**src/rtl/risc_core_hs.sv**
```systemverilog
// Accumulator RISC core (HLT/SKZ/ADD/AND/XOR/LDA/STO/JMP) with a state-driven
// controller and a req/ack handshake to a shared instruction/data memory.
module risc_core_hs #(
    parameter int unsigned         DWIDTH = 8,
    parameter int unsigned         AWIDTH = 5,
    parameter int unsigned         CWIDTH = 16,
    parameter logic [AWIDTH-1:0]   RST_PC = '0
) (
    input  logic              clk,
    input  logic              rst,
    input  logic              run,
    output logic              mem_req,
    output logic              mem_we,
    output logic [AWIDTH-1:0] mem_addr,
    output logic [DWIDTH-1:0] mem_wdata,
    input  logic [DWIDTH-1:0] mem_rdata,
    input  logic              mem_ack,
    output logic              halt,
    output logic [AWIDTH-1:0] pc,
    output logic [DWIDTH-1:0] ac,
    output logic [CWIDTH-1:0] instr_cnt
);

    typedef enum logic [2:0] {
        S_FETCH,
        S_DECODE,
        S_MREAD,
        S_MWRITE,
        S_HALTED
    } state_t;

    typedef enum logic [2:0] {
        OP_HLT = 3'd0,
        OP_SKZ = 3'd1,
        OP_ADD = 3'd2,
        OP_AND = 3'd3,
        OP_XOR = 3'd4,
        OP_LDA = 3'd5,
        OP_STO = 3'd6,
        OP_JMP = 3'd7
    } opcode_t;

    state_t              state;
    logic [DWIDTH-1:0]   ir;
    opcode_t             opcode;
    logic [AWIDTH-1:0]   ir_addr;
    logic [CWIDTH-1:0]   cnt_next;

    assign opcode   = opcode_t'(ir[2:0]);
    assign ir_addr  = ir[AWIDTH+2:3];
    assign cnt_next = instr_cnt + CWIDTH'(1);

    // Upper instruction bits beyond the operand field carry no meaning.
    if (DWIDTH > AWIDTH + 3) begin : g_ir_hi
        logic unused_ir_hi;
        assign unused_ir_hi = ^ir[DWIDTH-1:AWIDTH+3];
    end

    // Bus controls are pure decodes of the state so they hold steady while waiting for ack.
    always_comb begin
        mem_req  = 1'b0;
        mem_we   = 1'b0;
        mem_addr = pc;
        case (state)
            S_FETCH: begin
                mem_req  = 1'b1;
                mem_addr = pc;
            end
            S_MREAD: begin
                mem_req  = 1'b1;
                mem_addr = ir_addr;
            end
            S_MWRITE: begin
                mem_req  = 1'b1;
                mem_we   = 1'b1;
                mem_addr = ir_addr;
            end
            default: ;
        endcase
    end

    assign mem_wdata = ac;
    assign halt      = (state == S_HALTED);

    always_ff @(posedge clk) begin
        if (rst) begin
            state     <= S_FETCH;
            pc        <= RST_PC;
            ac        <= '0;
            ir        <= '0;
            instr_cnt <= '0;
        end else begin
            case (state)
                S_FETCH: begin
                    if (mem_ack) begin
                        ir    <= mem_rdata;
                        pc    <= pc + AWIDTH'(1);
                        state <= S_DECODE;
                    end
                end
                S_DECODE: begin
                    case (opcode)
                        OP_HLT: begin
                            instr_cnt <= cnt_next;
                            state     <= S_HALTED;
                        end
                        OP_SKZ: begin
                            if (ac == '0)
                                pc <= pc + AWIDTH'(1);
                            instr_cnt <= cnt_next;
                            state     <= S_FETCH;
                        end
                        OP_JMP: begin
                            pc        <= ir_addr;
                            instr_cnt <= cnt_next;
                            state     <= S_FETCH;
                        end
                        OP_STO:  state <= S_MWRITE;
                        default: state <= S_MREAD;
                    endcase
                end
                S_MREAD: begin
                    if (mem_ack) begin
                        case (opcode)
                            OP_ADD:  ac <= ac + mem_rdata;
                            OP_AND:  ac <= ac & mem_rdata;
                            OP_XOR:  ac <= ac ^ mem_rdata;
                            OP_LDA:  ac <= mem_rdata;
                            default: ac <= ac;
                        endcase
                        instr_cnt <= cnt_next;
                        state     <= S_FETCH;
                    end
                end
                S_MWRITE: begin
                    if (mem_ack) begin
                        instr_cnt <= cnt_next;
                        state     <= S_FETCH;
                    end
                end
                S_HALTED: begin
                    if (run)
                        state <= S_FETCH;
                end
                default: state <= S_FETCH;
            endcase
        end
    end

endmodule

```
**config.mk**
```make
export PLATFORM = asap7
export DESIGN_NAME = risc_core_hs
export DESIGN_NICKNAME = d
export VERILOG_FILES = /design/src/rtl/risc_core_hs.sv
export SDC_FILE = /design/constraint.sdc
export NUM_CORES = 1
export LEC_CHECK = 0
export ABC_AREA = 1
export BUFFER_PORTS_ARGS = -buffer_cell BUFx3_ASAP7_75t_R
export CAP_MARGIN = 20
export CELL_PAD_IN_SITES_DETAIL_PLACEMENT = 1
export CELL_PAD_IN_SITES_GLOBAL_PLACEMENT = 1
export CORE_ASPECT_RATIO = 1.75
export CORE_MARGIN = 1
export CORE_UTILIZATION = 42
export CORNER = TC
export DETAILED_ROUTE_END_ITERATION = 7
export PLACE_DENSITY = 0.82
export SYNTH_ARGS = -nofsm -noshare
export SYNTH_HDL_FRONTEND = slang
export SYNTH_SLANG_ARGS = --single-unit
export TNS_END_PERCENT = 100
```
**constraint.sdc**
```tcl
# times in ps, capacitances in fF
create_clock -name clk -period 800 [get_ports clk]
set_input_delay 40 -clock clk [delete_from_list [all_inputs] [get_ports clk]]
set_output_delay 40 -clock clk [all_outputs]
set_load 2 [all_outputs]
```
==> After elaboration in Yosys (flattened, before gate mapping) <==
Index checks and enable logic that the tools add are counted.
{ "op_classes": {"n_addsub": 3, "n_eq_ne": 17, "mux": 16, "bitwise": 2, "reduce_logical": 15} }
{ "ops": {"columns": ["operator", "count"], "rows": [
  ["$mux 16", 2],
  ["$pmux 16 s2", 1],
  ["$pmux 8 s4", 1],
  ["$pmux 5 s2", 2],
  ["$add 16x1->16 const B", 1],
  ["$eq 3x3->1 const B", 5],
  ["$mux 5", 3],
  ["$eq 3x2->1 const B", 4],
  ["$pmux 3 s4", 1],
  ["$mux 3", 3],
  ["$pmux 3 s3", 1],
  ["$reduce_and 3->1", 3],
  ["$add 8x8->8", 1],
  ["$and 8x8->8", 1],
  ["$logic_not 8->1", 1],
  ["$xor 8x8->8", 1],
  ["$eq 3x1->1 const B", 2],
  ["$logic_not 3->1", 2],
  ["$ne 2x2->1 const B", 3],
  ["$reduce_or 3->1", 2],
  ["$add 5x1->5 const B", 1],
  ["$reduce_and 4->1", 1],
  ["$reduce_bool 2->1", 2],
  ["$reduce_bool 4->1", 1],
  ["6 further kinds", 8]
]} }
{ "totals": {"regBits": 40, "inputBits": 12, "wordCells": 58} }

==> Depth between registers and ports, before layout <==
Gate-level depths: netlist of the first run.
{ "logic_depth": {"depth_word": 4, "ltp_mapped": 10, "ltp_nobuf": 10} }

==> Worst setup path after synthesis of the first run <==
OpenSTA, ideal clock, no wires.
{ "synth_timing": {"kind": "register -> register", "startpoint": "register state[2]", "endpoint": "register instr_cnt[9]", "arrival_time_ps": 274.7, "t_required_ps": 779.8, "setup_slack_ps": 505.1, "path_stages_with_launch": 8, "path_buffers": 0, "cell_sequence": "DFFHQNx1 > INVx2 > NOR3x2 > NAND2x1 > OAI21x1 > NOR3x2 > NAND2x1 > AND3x2"} }
{ "synth_via": {"elab_chain_len": 4, "word_cells_on_any_way": 9, "cone_classes": "eq/ne: 5; mux: 1; reduce/logical: 3"} }
{ "synth_rtl": {"columns": ["element", "line_no", "text"], "rows": [
  ["from (decl)", "43", "state_t state;"],
  ["from (signal assigned)", "87", "state <= S_FETCH;"],
  ["from (signal assigned)", "98", "state <= S_DECODE;"],
  ["from (signal assigned)", "105", "state <= S_HALTED;"],
  ["$eq 3x2->1", "93", "case (state)"],
  ["$reduce_or 2->1 (no source line)", null, null],
  ["$ne 2x1->1 (no source line) or $reduce_bool 2->1 (tied branches)", null, null],
  ["$reduce_and 3->1 (no source line)", null, null],
  ["to (signal assigned)", "104", "instr_cnt <= cnt_next;"],
  ["to (signal assigned)", "110", "instr_cnt <= cnt_next;"],
  ["to (signal assigned)", "115", "instr_cnt <= cnt_next;"],
  ["to (decl)", "21", "output logic [CWIDTH-1:0] instr_cnt"]
]} }
Several ways; a longest one is shown, not always the timed one.
A chain may end at the register's enable or synchronous reset.

==> Final worst setup path of the first run <==
{ "layout_timing": {"startpoint": "register ir[1]", "endpoint": "register instr_cnt[10]"} }
{ "layout_via": {"elab_chain_len": 4, "word_cells_on_any_way": 6, "cone_classes": "eq/ne: 3; reduce/logical: 3"} }
{ "layout_rtl": {"columns": ["element", "line_no", "text"], "rows": [
  ["from (decl)", "44", "logic [DWIDTH-1:0] ir;"],
  ["from (signal assigned)", "96", "ir <= mem_rdata;"],
  ["$eq 3x1->1 (tied with other cells)", "102", "case (opcode)"],
  ["$reduce_or 3->1 (no source line) (*)", null, null],
  ["$ne 2x2->1 (no source line) (*)", null, null],
  ["$reduce_and 3->1 (no source line) (*)", null, null]
]} }
Mark *: on every way between the ends. The rest lies on a longest branch, timed or not.

==> flow_metrics.env, run 1 <==
export IMPL_outcome="complete, no violations"
export IMPL_grt_max_degree=27
export IMPL_cts_sinks=40
export IMPL_cts_resized=0
export IMPL_synth_compound_area_share=0.2660
export IMPL_worstPathRequired_ps=842
export IMPL_grt_pass1_wl_mm=1.492
export IMPL_end_kind="register"
export IMPL_min_period_ps=319.2
export IMPL_dr_pass1_iters=2
export IMPL_async_flop_share=0
export IMPL_root_buffer="BUFx4"
export IMPL_die_h_um=15.45
export IMPL_wl_um=913
export IMPL_drcViolationCount=0
export IMPL_reg2reg_slack_ps=481
export IMPL_min_path_type="in -> reg"
export IMPL_crit_type="reg -> reg"
export IMPL_grtUsageTotal=0.07838
export IMPL_yosysTopAreaCellShare=0.2687
export IMPL_final_setup_viol_count=0
export IMPL_synthesis_nets=392
export IMPL_ys_seq_area_frac=0.2687
export IMPL_start_util=0.4309
export IMPL_yosysMostFrequentCell="INVx1"
export IMPL_num_vias=3200
export IMPL_rows=49
export IMPL_ys_warnings_count=1
export IMPL_syn_area_sq_um=43.41
export IMPL_crit_path_frequent_cell="OAI21x1"
export IMPL_skew_ps=3.161
export IMPL_m3_wirelength_um=549
export IMPL_ys_types=34
export IMPL_overflow=0
export IMPL_worst_path_stages=7
export IMPL_reg2reg_depth=7
export IMPL_dpl_cell_area_sq_um=49.76
export IMPL_tns_ps=0
export IMPL_final_period_utilization=0.3990
export IMPL_ctsHoldBuffers=0
export IMPL_cts_max_path_buffers=2
export IMPL_cap_violations=0
export IMPL_clk_pin_slew_ps=21
export IMPL_startpoint_type="register"
export IMPL_r2r_end="instr_cnt[10]"
export IMPL_crit_start="ir[1]"
export IMPL_endpoint="instr_cnt[10]"
export IMPL_place_congestion=0.5415
export IMPL_cp_top_family="compound AO/OA/AOI/OAI gates"
export IMPL_netlist_instances=379
export IMPL_cts_max_level=2
export IMPL_viasPerCell=6.154
export IMPL_worstMarginPinSlew_ps=218.6
export IMPL_worstReg2RegStart="ir[1]"
export IMPL_p_leak_nw=45.66
export IMPL_cts_setup_buffers=0
export IMPL_yosys_top_cells_count="60 x INVx1, 40 x DFFHQNx1, 38 x NOR2x1"
export IMPL_p_per_area_mw_per_mm2=3938
export IMPL_slew_headroom=0.3170
export IMPL_stdcell_area_sq_um=50.27
export IMPL_drive_above_1_share=0.2796
export IMPL_syn2layout_area_growth_pct=15.82
export IMPL_dieArea_sq_um=149.6
export IMPL_rsz0062_at_grt="false"
export IMPL_drt_m2_wl_um=276
export IMPL_clk_latency_ps=56
export IMPL_routed_wl_m4_um=53
export IMPL_synth_comb_area_leader="simple AND/OR/NAND/NOR gates"
export IMPL_worst_path_buf_inv=0
export IMPL_finalHoldViolCount=0
export IMPL_synthSimpleGateAreaFrac=0.3218
export IMPL_synth_largest_area_cell="DFFHQNx1"
export IMPL_synth_main_ff_cell="DFFHQNx1"
export IMPL_slowest_delay_ps=80
export IMPL_cts_tree="built"
export IMPL_yosys_top_cells_area="DFFHQNx1 27%, NOR2x1 7.7%, AOI21x1 7.3%"
export IMPL_cpMaxStageDelayCell="DFFHQNx1"
export IMPL_ant_nets=0
export IMPL_antenna_cells=0
export IMPL_yosys_register_bits=40
export IMPL_cts_buffers=5
export IMPL_synthXorXnorAreaFrac=0.03729
export IMPL_io_buffers=56
export IMPL_die_w_um=9.684
export IMPL_nets=437
export IMPL_hpwl_um=760.8
export IMPL_first_global_vias=3353
export IMPL_syn_avg_cell_area_sq_um=0.1145
export IMPL_slew_violations=0
export IMPL_arrival_ps=362
export IMPL_fmax_ghz=3.133
export IMPL_vdd_drop_max_mv=0.9760
export IMPL_worstPathMaxFanout=9
export IMPL_drt_iter0_markers=57
export IMPL_fp_coreArea_sq_um=100.7
export IMPL_wl_per_cell_um=1.756
export IMPL_io_pins=57
export IMPL_fillCellCount=734
export IMPL_path_cells="XOR2x1 -> NOR2x2 -> OAI21x1 -> NOR3x2 -> NAND2x1 -> OAI21x1 -> AOI21x1"
export IMPL_synthAdderAreaFrac=0.01075
[power breakdown]
part	total [mW]	internal (mW)	switching (mW)	leakage (nW)
combinational	0.0877	0.0362	0.0514	36.2
sequential	0.0811	0.0711	0.0100	8.85
clock	0.0292	0.0114	0.0177	0.597
total	0.198	0.119	0.0791	45.7
[sequential cells by signal (all words and copies together) (netlist names)]
| signal | count |
|---|---|
| ac | 8 |
| instr_cnt | 16 |
| pc | 5 |
| state | 3 |
| ir | 8 |
[worst min path at each step]
| stage | start | endpoint | depth (start not counted) |
|---|---|---|---|
| after floorplan | mem_rdata[3] | ir[3] | 2 |
| after global placement | instr_cnt[11] | instr_cnt[11] | 1 |
| after detailed placement | instr_cnt[1] | instr_cnt[1] | 1 |
| after CTS | mem_rdata[3] | ir[3] | 3 |
| after global routing | mem_rdata[4] | ac[4] | 3 |
| final | mem_rdata[3] | ir[3] | 3 |
[cell type report]
type                    count  area [sq um]  share of cell area
multi-input cells         259         27.60              0.5490
flip-flops and latches     40         11.66              0.2320
repair buffers             56         4.899             0.09745
well taps                  98         2.858             0.05684
inverters                  62         2.741             0.05452
clock buffers               5        0.5103             0.01015
[routing by layer]
metal  global-route usage  share of wire
M3                 0.1924           0.60
M6                      0              0
M2                 0.1331           0.30
M4                0.01902          0.058
M7                      0              0
M5                0.02606          0.037
[through the flow]
step	hold slack, ps	power (mW)	setup slack, ps	std cells	utilization
after floorplan	48.28	0.1546	505.1	379	-
after global placement	57.38	0.1708	485.9	515	0.4940
after detailed placement	57.88	0.1719	477.4	515	0.4940
after CTS	6.972	0.1995	479.5	520	0.4991
after global routing	6.489	0.2056	464.5	520	0.4991
final	8.318	0.1979	480.8	520	0.4991
[cells in the final DEF (no fill, tap or decap), types with 3 or more instances in the layout]
cell type  instances
INVx1             60
BUFx3             56
DFFHQNx1          40
NOR2x1            38
NAND2x1           35
AO21x1            35
AOI21x1           27
AND3x1            21
OA21x2            15
OAI21x1           15
AND2x2            14
NAND3x1            9
OR3x1              6
OA211x2            6
NOR3x1             5
XNOR2x2            5
BUFx4              5
XOR2x2             4
NOR2x2             3
AND4x1             3
AOI221x1           3
[worst min-delay path, stage by stage]
cell and delay, ps:
BUFx3 16, INVx1 12, AOI21x1 11
[logic make-up after synthesis]
family | after synthesis
fa+ha+maj | 3
buf+inv | 80
flops | 40
simple gates | 140
compound gates | 106
xor+xnor | 10
Power figures use the tool's default switching activity.
==> run 2: changes to the inputs <==
--- a/config.mk
+++ b/config.mk
@@ -5,7 +5,7 @@
 export SDC_FILE = /design/constraint.sdc
 export NUM_CORES = 1
 export LEC_CHECK = 0
-export ABC_AREA = 1
+export ABC_AREA = 0
 export BUFFER_PORTS_ARGS = -buffer_cell BUFx3_ASAP7_75t_R
 export CAP_MARGIN = 20
 export CELL_PAD_IN_SITES_DETAIL_PLACEMENT = 1
==> constraint.sdc (replaced) <==
# times in ps, capacitances in fF
create_clock -name clk -period 325 [get_ports clk]
set_input_delay 16.25 -clock clk [delete_from_list [all_inputs] [get_ports clk]]
set_output_delay 16.25 -clock clk [all_outputs]
set_load 2 [all_outputs]
==> run 2 against run 1 <==
Effect of this change: critical endpoint is now ac[7]; synthesized cell count shrank 6.6%; sequential power grew 100%; count of clock-buffer cells in the layout grew 2; sequential cell count is the same.
==> flow_metrics.env, run 2 <==
export IMPL_cts_tree="built"
export IMPL_dieArea_sq_um=143.8
export IMPL_vdd_drop_max_mv=2.242
export IMPL_largest_register="instr_cnt"
export IMPL_dpl_cell_area_sq_um=49.53
export IMPL_synthesis_nets=367
export IMPL_largest_reg_flops=16
export IMPL_worstPathMaxFanout=8
export IMPL_instances_no_fill=524
export IMPL_end_kind="register"
export IMPL_async_flop_share=0
export IMPL_ctsHoldBuffers=9
export IMPL_io_buffers=56
export IMPL_r2r_end="ac[7]"
export IMPL_ys_seq_area_frac=0.2817
export IMPL_worstMarginPinSlew_ps=81.67
export IMPL_place_congestion=0.5634
export IMPL_cts_setup_buffers=0
export IMPL_root_buffer="BUFx4"
export IMPL_ys_types=34
export IMPL_rows=48
export IMPL_synth_largest_area_cell="DFFHQNx1"
export IMPL_antenna_cells=0
export IMPL_grt_pass1_wl_mm=1.571
export IMPL_yosys_top_cells_area="DFFHQNx1 28%, XNOR2x2 7.4%, NAND2x1 6.3%"
export IMPL_min_period_ps=308.2
export IMPL_wl_um=986
export IMPL_arrival_ps=354
export IMPL_seq_area_sq_um=11.66
export IMPL_slowest_delay_ps=61
export IMPL_yosysMostFrequentCell="INVx1"
export IMPL_drcViolationCount=0
export IMPL_ant_nets=0
export IMPL_netlist_instances=354
export IMPL_wl_per_cell_um=1.882
export IMPL_worstPathRequired_ps=370
export IMPL_grt_max_degree=22
export IMPL_syn_avg_cell_area_sq_um=0.1170
export IMPL_syn_area_sq_um=41.41
export IMPL_synth_main_ff_cell="DFFHQNx1"
export IMPL_cts_max_level=2
export IMPL_fp_coreArea_sq_um=96.58
export IMPL_min_delay_path_depth=3
export IMPL_viasPerCell=6.618
export IMPL_cts_buffers=5
export IMPL_worstReg2RegStart="ir[1]"
export IMPL_slew_headroom=0.7448
export IMPL_die_h_um=15.13
export IMPL_reg_top3="instr_cnt (16), ac (8), ir (8)"
export IMPL_fillCellCount=743
export IMPL_syn2layout_area_growth_pct=23.28
export IMPL_outcome="complete, no violations"
export IMPL_cpMaxStageDelayCell="OR5x1"
export IMPL_fmax_ghz=3.245
export IMPL_clk_pin_slew_ps=23
export IMPL_final_setup_viol_count=0
export IMPL_path_cells="BUFx3 -> XNOR2x2 -> OR5x1 -> BUFx3 -> AOI21x1 -> AND5x1 -> OR3x1"
export IMPL_startpoint_type="register"
export IMPL_dp_cells=507
export IMPL_hpwl_um=795.6
export IMPL_rsz0062_at_grt="false"
export IMPL_cts_sinks=40
export IMPL_io_pins=57
export IMPL_final_period_utilization=0.9482
export IMPL_drt_iter0_markers=26
export IMPL_crit_path_frequent_cell="BUFx3"
export IMPL_slew_violations=0
export IMPL_cts_max_path_buffers=2
export IMPL_cap_violations=0
export IMPL_die_w_um=9.505
export IMPL_overflow=0
export IMPL_skew_ps=2.732
export IMPL_start_util=0.4287
export IMPL_p_per_area_mw_per_mm2=7221
export IMPL_ys_warnings_count=1
export IMPL_drive_above_1_share=0.4299
export IMPL_num_vias=3468
export IMPL_finalHoldViolCount=0
export IMPL_grtUsageTotal=0.08571
export IMPL_reg2reg_depth=7
export IMPL_crit_type="reg -> reg"
export IMPL_first_global_vias=3377
export IMPL_min_path_type="in -> reg"
export IMPL_hold_ws_ps=2.464
export IMPL_crit_start="ir[1]"
export IMPL_reg2reg_slack_ps=17
export IMPL_cp_top_family="simple AND/OR/NAND/NOR gates"
export IMPL_endpoint="ac[7]"
export IMPL_cts_resized=0
export IMPL_p_leak_nw=52.40
export IMPL_dr_pass1_iters=5
export IMPL_worst_path_stages=7
export IMPL_clk_latency_ps=57
export IMPL_worst_path_buf_inv=2
export IMPL_stdcell_area_sq_um=51.04
export IMPL_multi_input_area_sq_um=25.65
export IMPL_final_cell_mix="81 x BUFx3, 50 x INVx1, 40 x DFFHQNx1"
export IMPL_yosys_register_bits=40
export IMPL_nets=440
export IMPL_layout_commonest_cell="BUFx3"
export IMPL_yosysTopAreaCellShare=0.2817
export IMPL_power_total_mw=0.3686
export IMPL_yosys_top_cells_count="50 x INVx1, 40 x DFFHQNx1, 30 x NAND2x1"
run 2: area by class of cell:
| cell class | count | area share |
|---|---|---|
| Inverter | 50 | 0.04284 |
| Timing Repair Buffer | 91 | 0.1545 |
| Clock inverter | 1 | 0.001428 |
| Clock buffer | 7 | 0.01542 |
| Tap cell | 96 | 0.05484 |
| Sequential cell | 40 | 0.2285 |
| Multi-Input combinational cell | 239 | 0.5024 |
run 2: worst min path at each step:
stage	from	endpoint	slack (ps)
floorplan	mem_ack	state[1]	29
global placement	run	state[2]	48
detailed placement	run	state[2]	48
CTS	rst	pc[2]	1
global route	rst	pc[2]	1
finish	rst	pc[3]	2
run 2: worst reg2reg max path, stage by stage (launching register included):
cell,delay [ps]
DFFHQNx1,57
BUFx3,30
XNOR2x2,41
OR5x1,61
BUFx3,33
AOI21x1,18
AND5x1,40
OR3x1,18
run 2: stage by stage:
stage	setup TNS, ps	utilization	worst slack [ps]
2_1_floorplan	-2.155	-	-2.155
3_3_place_gp	0	0.5128	21.98
3_5_place_dp	0	0.5128	18.49
4_1_cts	0	0.5285	19.60
5_1_grt	0	0.5285	7.346
6_report	0	0.5285	16.82
run 2: per-layer routing:
layer,routed length [um],GRT usage,part of all wire,vias up
M7,0,0,0,-
M6,0,0,0,0
M5,35,0.03002,0.035,0
M4,53,0.01565,0.054,41
M3,576,0.2103,0.58,157
M2,320,0.1515,0.32,1911
M1,-,-,-,1359
run 2: kinds of logic (layout without fill, tap and decap cells):
logic type / count (synthesis) / in the layout / share of synthesized area
flip-flops: 40 / 40 / 0.2817
AO/OA/AOI/OAI: 84 / 84 / 0.2394
XOR/XNOR: 20 / 20 / 0.07746
buffers and inverters: 75 / 149 / 0.09894
adder cells (fa/ha/maj): 6 / 6 / 0.02077
AND/OR/NAND/NOR: 129 / 129 / 0.2817
run 2: where the power goes:
part	switching (mW)	total [mW]	internal, mW
combinational	0.0574	0.111	0.0536
clock	0.0492	0.0942	0.0450
sequential	0.00780	0.163	0.156
total	0.114	0.369	0.254
==> run 3: changes to the inputs <==
--- a/config.mk
+++ b/config.mk
@@ -11,11 +11,10 @@
 export CELL_PAD_IN_SITES_DETAIL_PLACEMENT = 1
 export CELL_PAD_IN_SITES_GLOBAL_PLACEMENT = 1
 export CORE_ASPECT_RATIO = 1.75
-export CORE_MARGIN = 1
-export CORE_UTILIZATION = 42
+export CORE_UTILIZATION = 44
 export CORNER = TC
 export DETAILED_ROUTE_END_ITERATION = 7
-export PLACE_DENSITY = 0.82
+export PLACE_DENSITY = 0.85
 export SYNTH_ARGS = -nofsm -noshare
 export SYNTH_HDL_FRONTEND = slang
 export SYNTH_SLANG_ARGS = --single-unit
==> run 3 against run 2 <==
Effect of this change: worst setup slack worse by 6.7 ps; design area up 0.63%; non-clock buffer count grew 1; core utilization rose by 2.7 points; maximum frequency shrank 2.1%.
==> flow_metrics.env, run 3 (synthesized netlist as in run 2, its figures left out) <==
export IMPL_outcome="complete, no violations"
export IMPL_slew_headroom=0.7646
export IMPL_cts_tree="built"
export IMPL_p_per_area_mw_per_mm2=7736
export IMPL_overflow=0
export IMPL_arrival_ps=360
export IMPL_cpMaxStageDelayCell="OR5x2"
export IMPL_wl_per_cell_um=1.912
export IMPL_drcViolationCount=0
export IMPL_first_global_vias=3440
export IMPL_wl_um=998
export IMPL_clk_pin_slew_ps=24
export IMPL_rows=47
export IMPL_p_sw_frac=0.2917
export IMPL_dpl_cell_area_sq_um=49.12
export IMPL_power_frac_comb=0.280
export IMPL_p_leak_nw=53.02
export IMPL_cts_max_path_buffers=2
export IMPL_fp_coreArea_sq_um=92.51
export IMPL_hpwl_um=786.7
export IMPL_worstPathRequired_ps=370
export IMPL_seq_area_sq_um=11.66
export IMPL_reg_top3="instr_cnt (16), ac (8), ir (8)"
export IMPL_finalHoldViolCount=0
export IMPL_final_util=0.5552
export IMPL_grt_max_degree=26
export IMPL_pwr_share_seq=0.413
export IMPL_cts_max_level=2
export IMPL_io_buffers=56
export IMPL_worstMarginPinSlew_ps=75.32
export IMPL_fillCellCount=710
export IMPL_slowest_delay_ps=68
export IMPL_slew_violations=0
export IMPL_skew_ps=3.702
export IMPL_reg2reg_depth=6
export IMPL_final_setup_viol_count=0
export IMPL_place_congestion=0.5323
export IMPL_ant_nets=0
export IMPL_min_period_ps=314.8
export IMPL_switchingPower_mw=0.1159
export IMPL_largest_register="instr_cnt"
export IMPL_min_path_type="in -> reg"
export IMPL_die_h_um=14.83
export IMPL_nets=441
export IMPL_grt_pass1_wl_mm=1.604
export IMPL_crit_type="reg -> reg"
export IMPL_fmax_ghz=3.176
export IMPL_worstPathMaxFanout=7
export IMPL_root_buffer="BUFx4"
export IMPL_multi_input_area_sq_um=25.66
export IMPL_start_util=0.4476
export IMPL_pwr_share_clk=0.307
export IMPL_die_w_um=9.333
export IMPL_instances_no_fill=522
export IMPL_rsz0062_at_grt="false"
export IMPL_startpoint_type="register"
export IMPL_end_kind="register"
export IMPL_cts_buffers=5
export IMPL_viasPerCell=6.596
export IMPL_vdd_drop_max_mv=2.321
export IMPL_largest_reg_flops=16
export IMPL_io_pins=57
export IMPL_final_period_utilization=0.9687
export IMPL_num_vias=3443
export IMPL_final_cell_mix="81 x BUFx3, 50 x INVx1, 40 x DFFHQNx1"
export IMPL_internal_power_mw=0.2814
export IMPL_stdcell_area_sq_um=51.37
export IMPL_drt_iter0_markers=44
export IMPL_dr_pass1_iters=3
export IMPL_drive_above_1_share=0.4322
export IMPL_syn2layout_area_growth_pct=24.05
export IMPL_cap_violations=0
export IMPL_min_delay_path_depth=3
export IMPL_path_cells="OR3x2 -> AND4x2 -> AO221x2 -> OR5x2 -> OR4x1 -> NAND2x1"
export IMPL_grtUsageTotal=0.08889
export IMPL_cts_sinks=40
export IMPL_layout_commonest_cell="BUFx3"
export IMPL_antenna_cells=0
export IMPL_dieArea_sq_um=138.4
export IMPL_clk_latency_ps=58
export IMPL_dp_cells=501
run 3: cell count changes in the layout (fill, tap and decap cells not counted):
cell and change:
BUFx24 +1, INVx3 -1, OR5x1 -1, OR5x2 +1
run 3: area by class of cell:
cell class / instances / share of cell area
well taps: 94 / 0.05336
multi-input cells: 239 / 0.4996
flip-flops and latches: 40 / 0.2271
clock buffers: 7 / 0.02242
repair buffers: 92 / 0.1550
inverters: 50 / 0.04258
run 3: path summary, 6_finish.rpt:
| path | start | end | slack, ps |
|---|---|---|---|
| min reg2reg | instr_cnt[12] | instr_cnt[12] | 70 |
| max reg2reg | ir[2] | instr_cnt[15] | 10 |
| min | rst | pc[1] | 2 |
| max | ir[2] | instr_cnt[15] | 10 |
run 3: timing repair:
action | CTS | global route
setup buffers | 0 | 4
hold endpoints to repair | 12 | 0
resized for setup | 0 | 1
hold buffers | 10 | 0
endpoints found under the setup margin | 0 | 2
run 3: metal layers:
| metal | wire [um] | GRT usage |
|---|---|---|
| M7 | 0 | 0 |
| M6 | 0 | 0 |
| M5 | 38 | 0.03301 |
| M4 | 64 | 0.01887 |
| M3 | 593 | 0.2199 |
| M2 | 301 | 0.1509 |
run 3: power by group through the flow:
stage	clock [mW]	sequential, mW	combinational, mW
floorplan	0	0.169	0.0777
global placement	0	0.171	0.105
detailed placement	0	0.171	0.106
CTS	0.123	0.165	0.109
global route	0.126	0.165	0.116
finish	0.122	0.164	0.111
run 3: worst max-delay path: cells and delay by family (launching register included):
family          cells  cell delay (ps)
compound gates      1               46
flops               1               66
simple gates        5              190
run 3: stage by stage:
stage	worst slack (ps)	total power, mW	setup TNS [ps]	hold WS (ps)
after detailed placement	0.9319	0.2771	0	48.24
after CTS	2.798	0.3960	0	0.1378
after global placement	7.618	0.2758	0	47.38
after global routing	2.488	0.4068	0	2.417
after floorplan	-2.155	0.2466	-2.155	29.07
final	10.17	0.3973	0	2.253
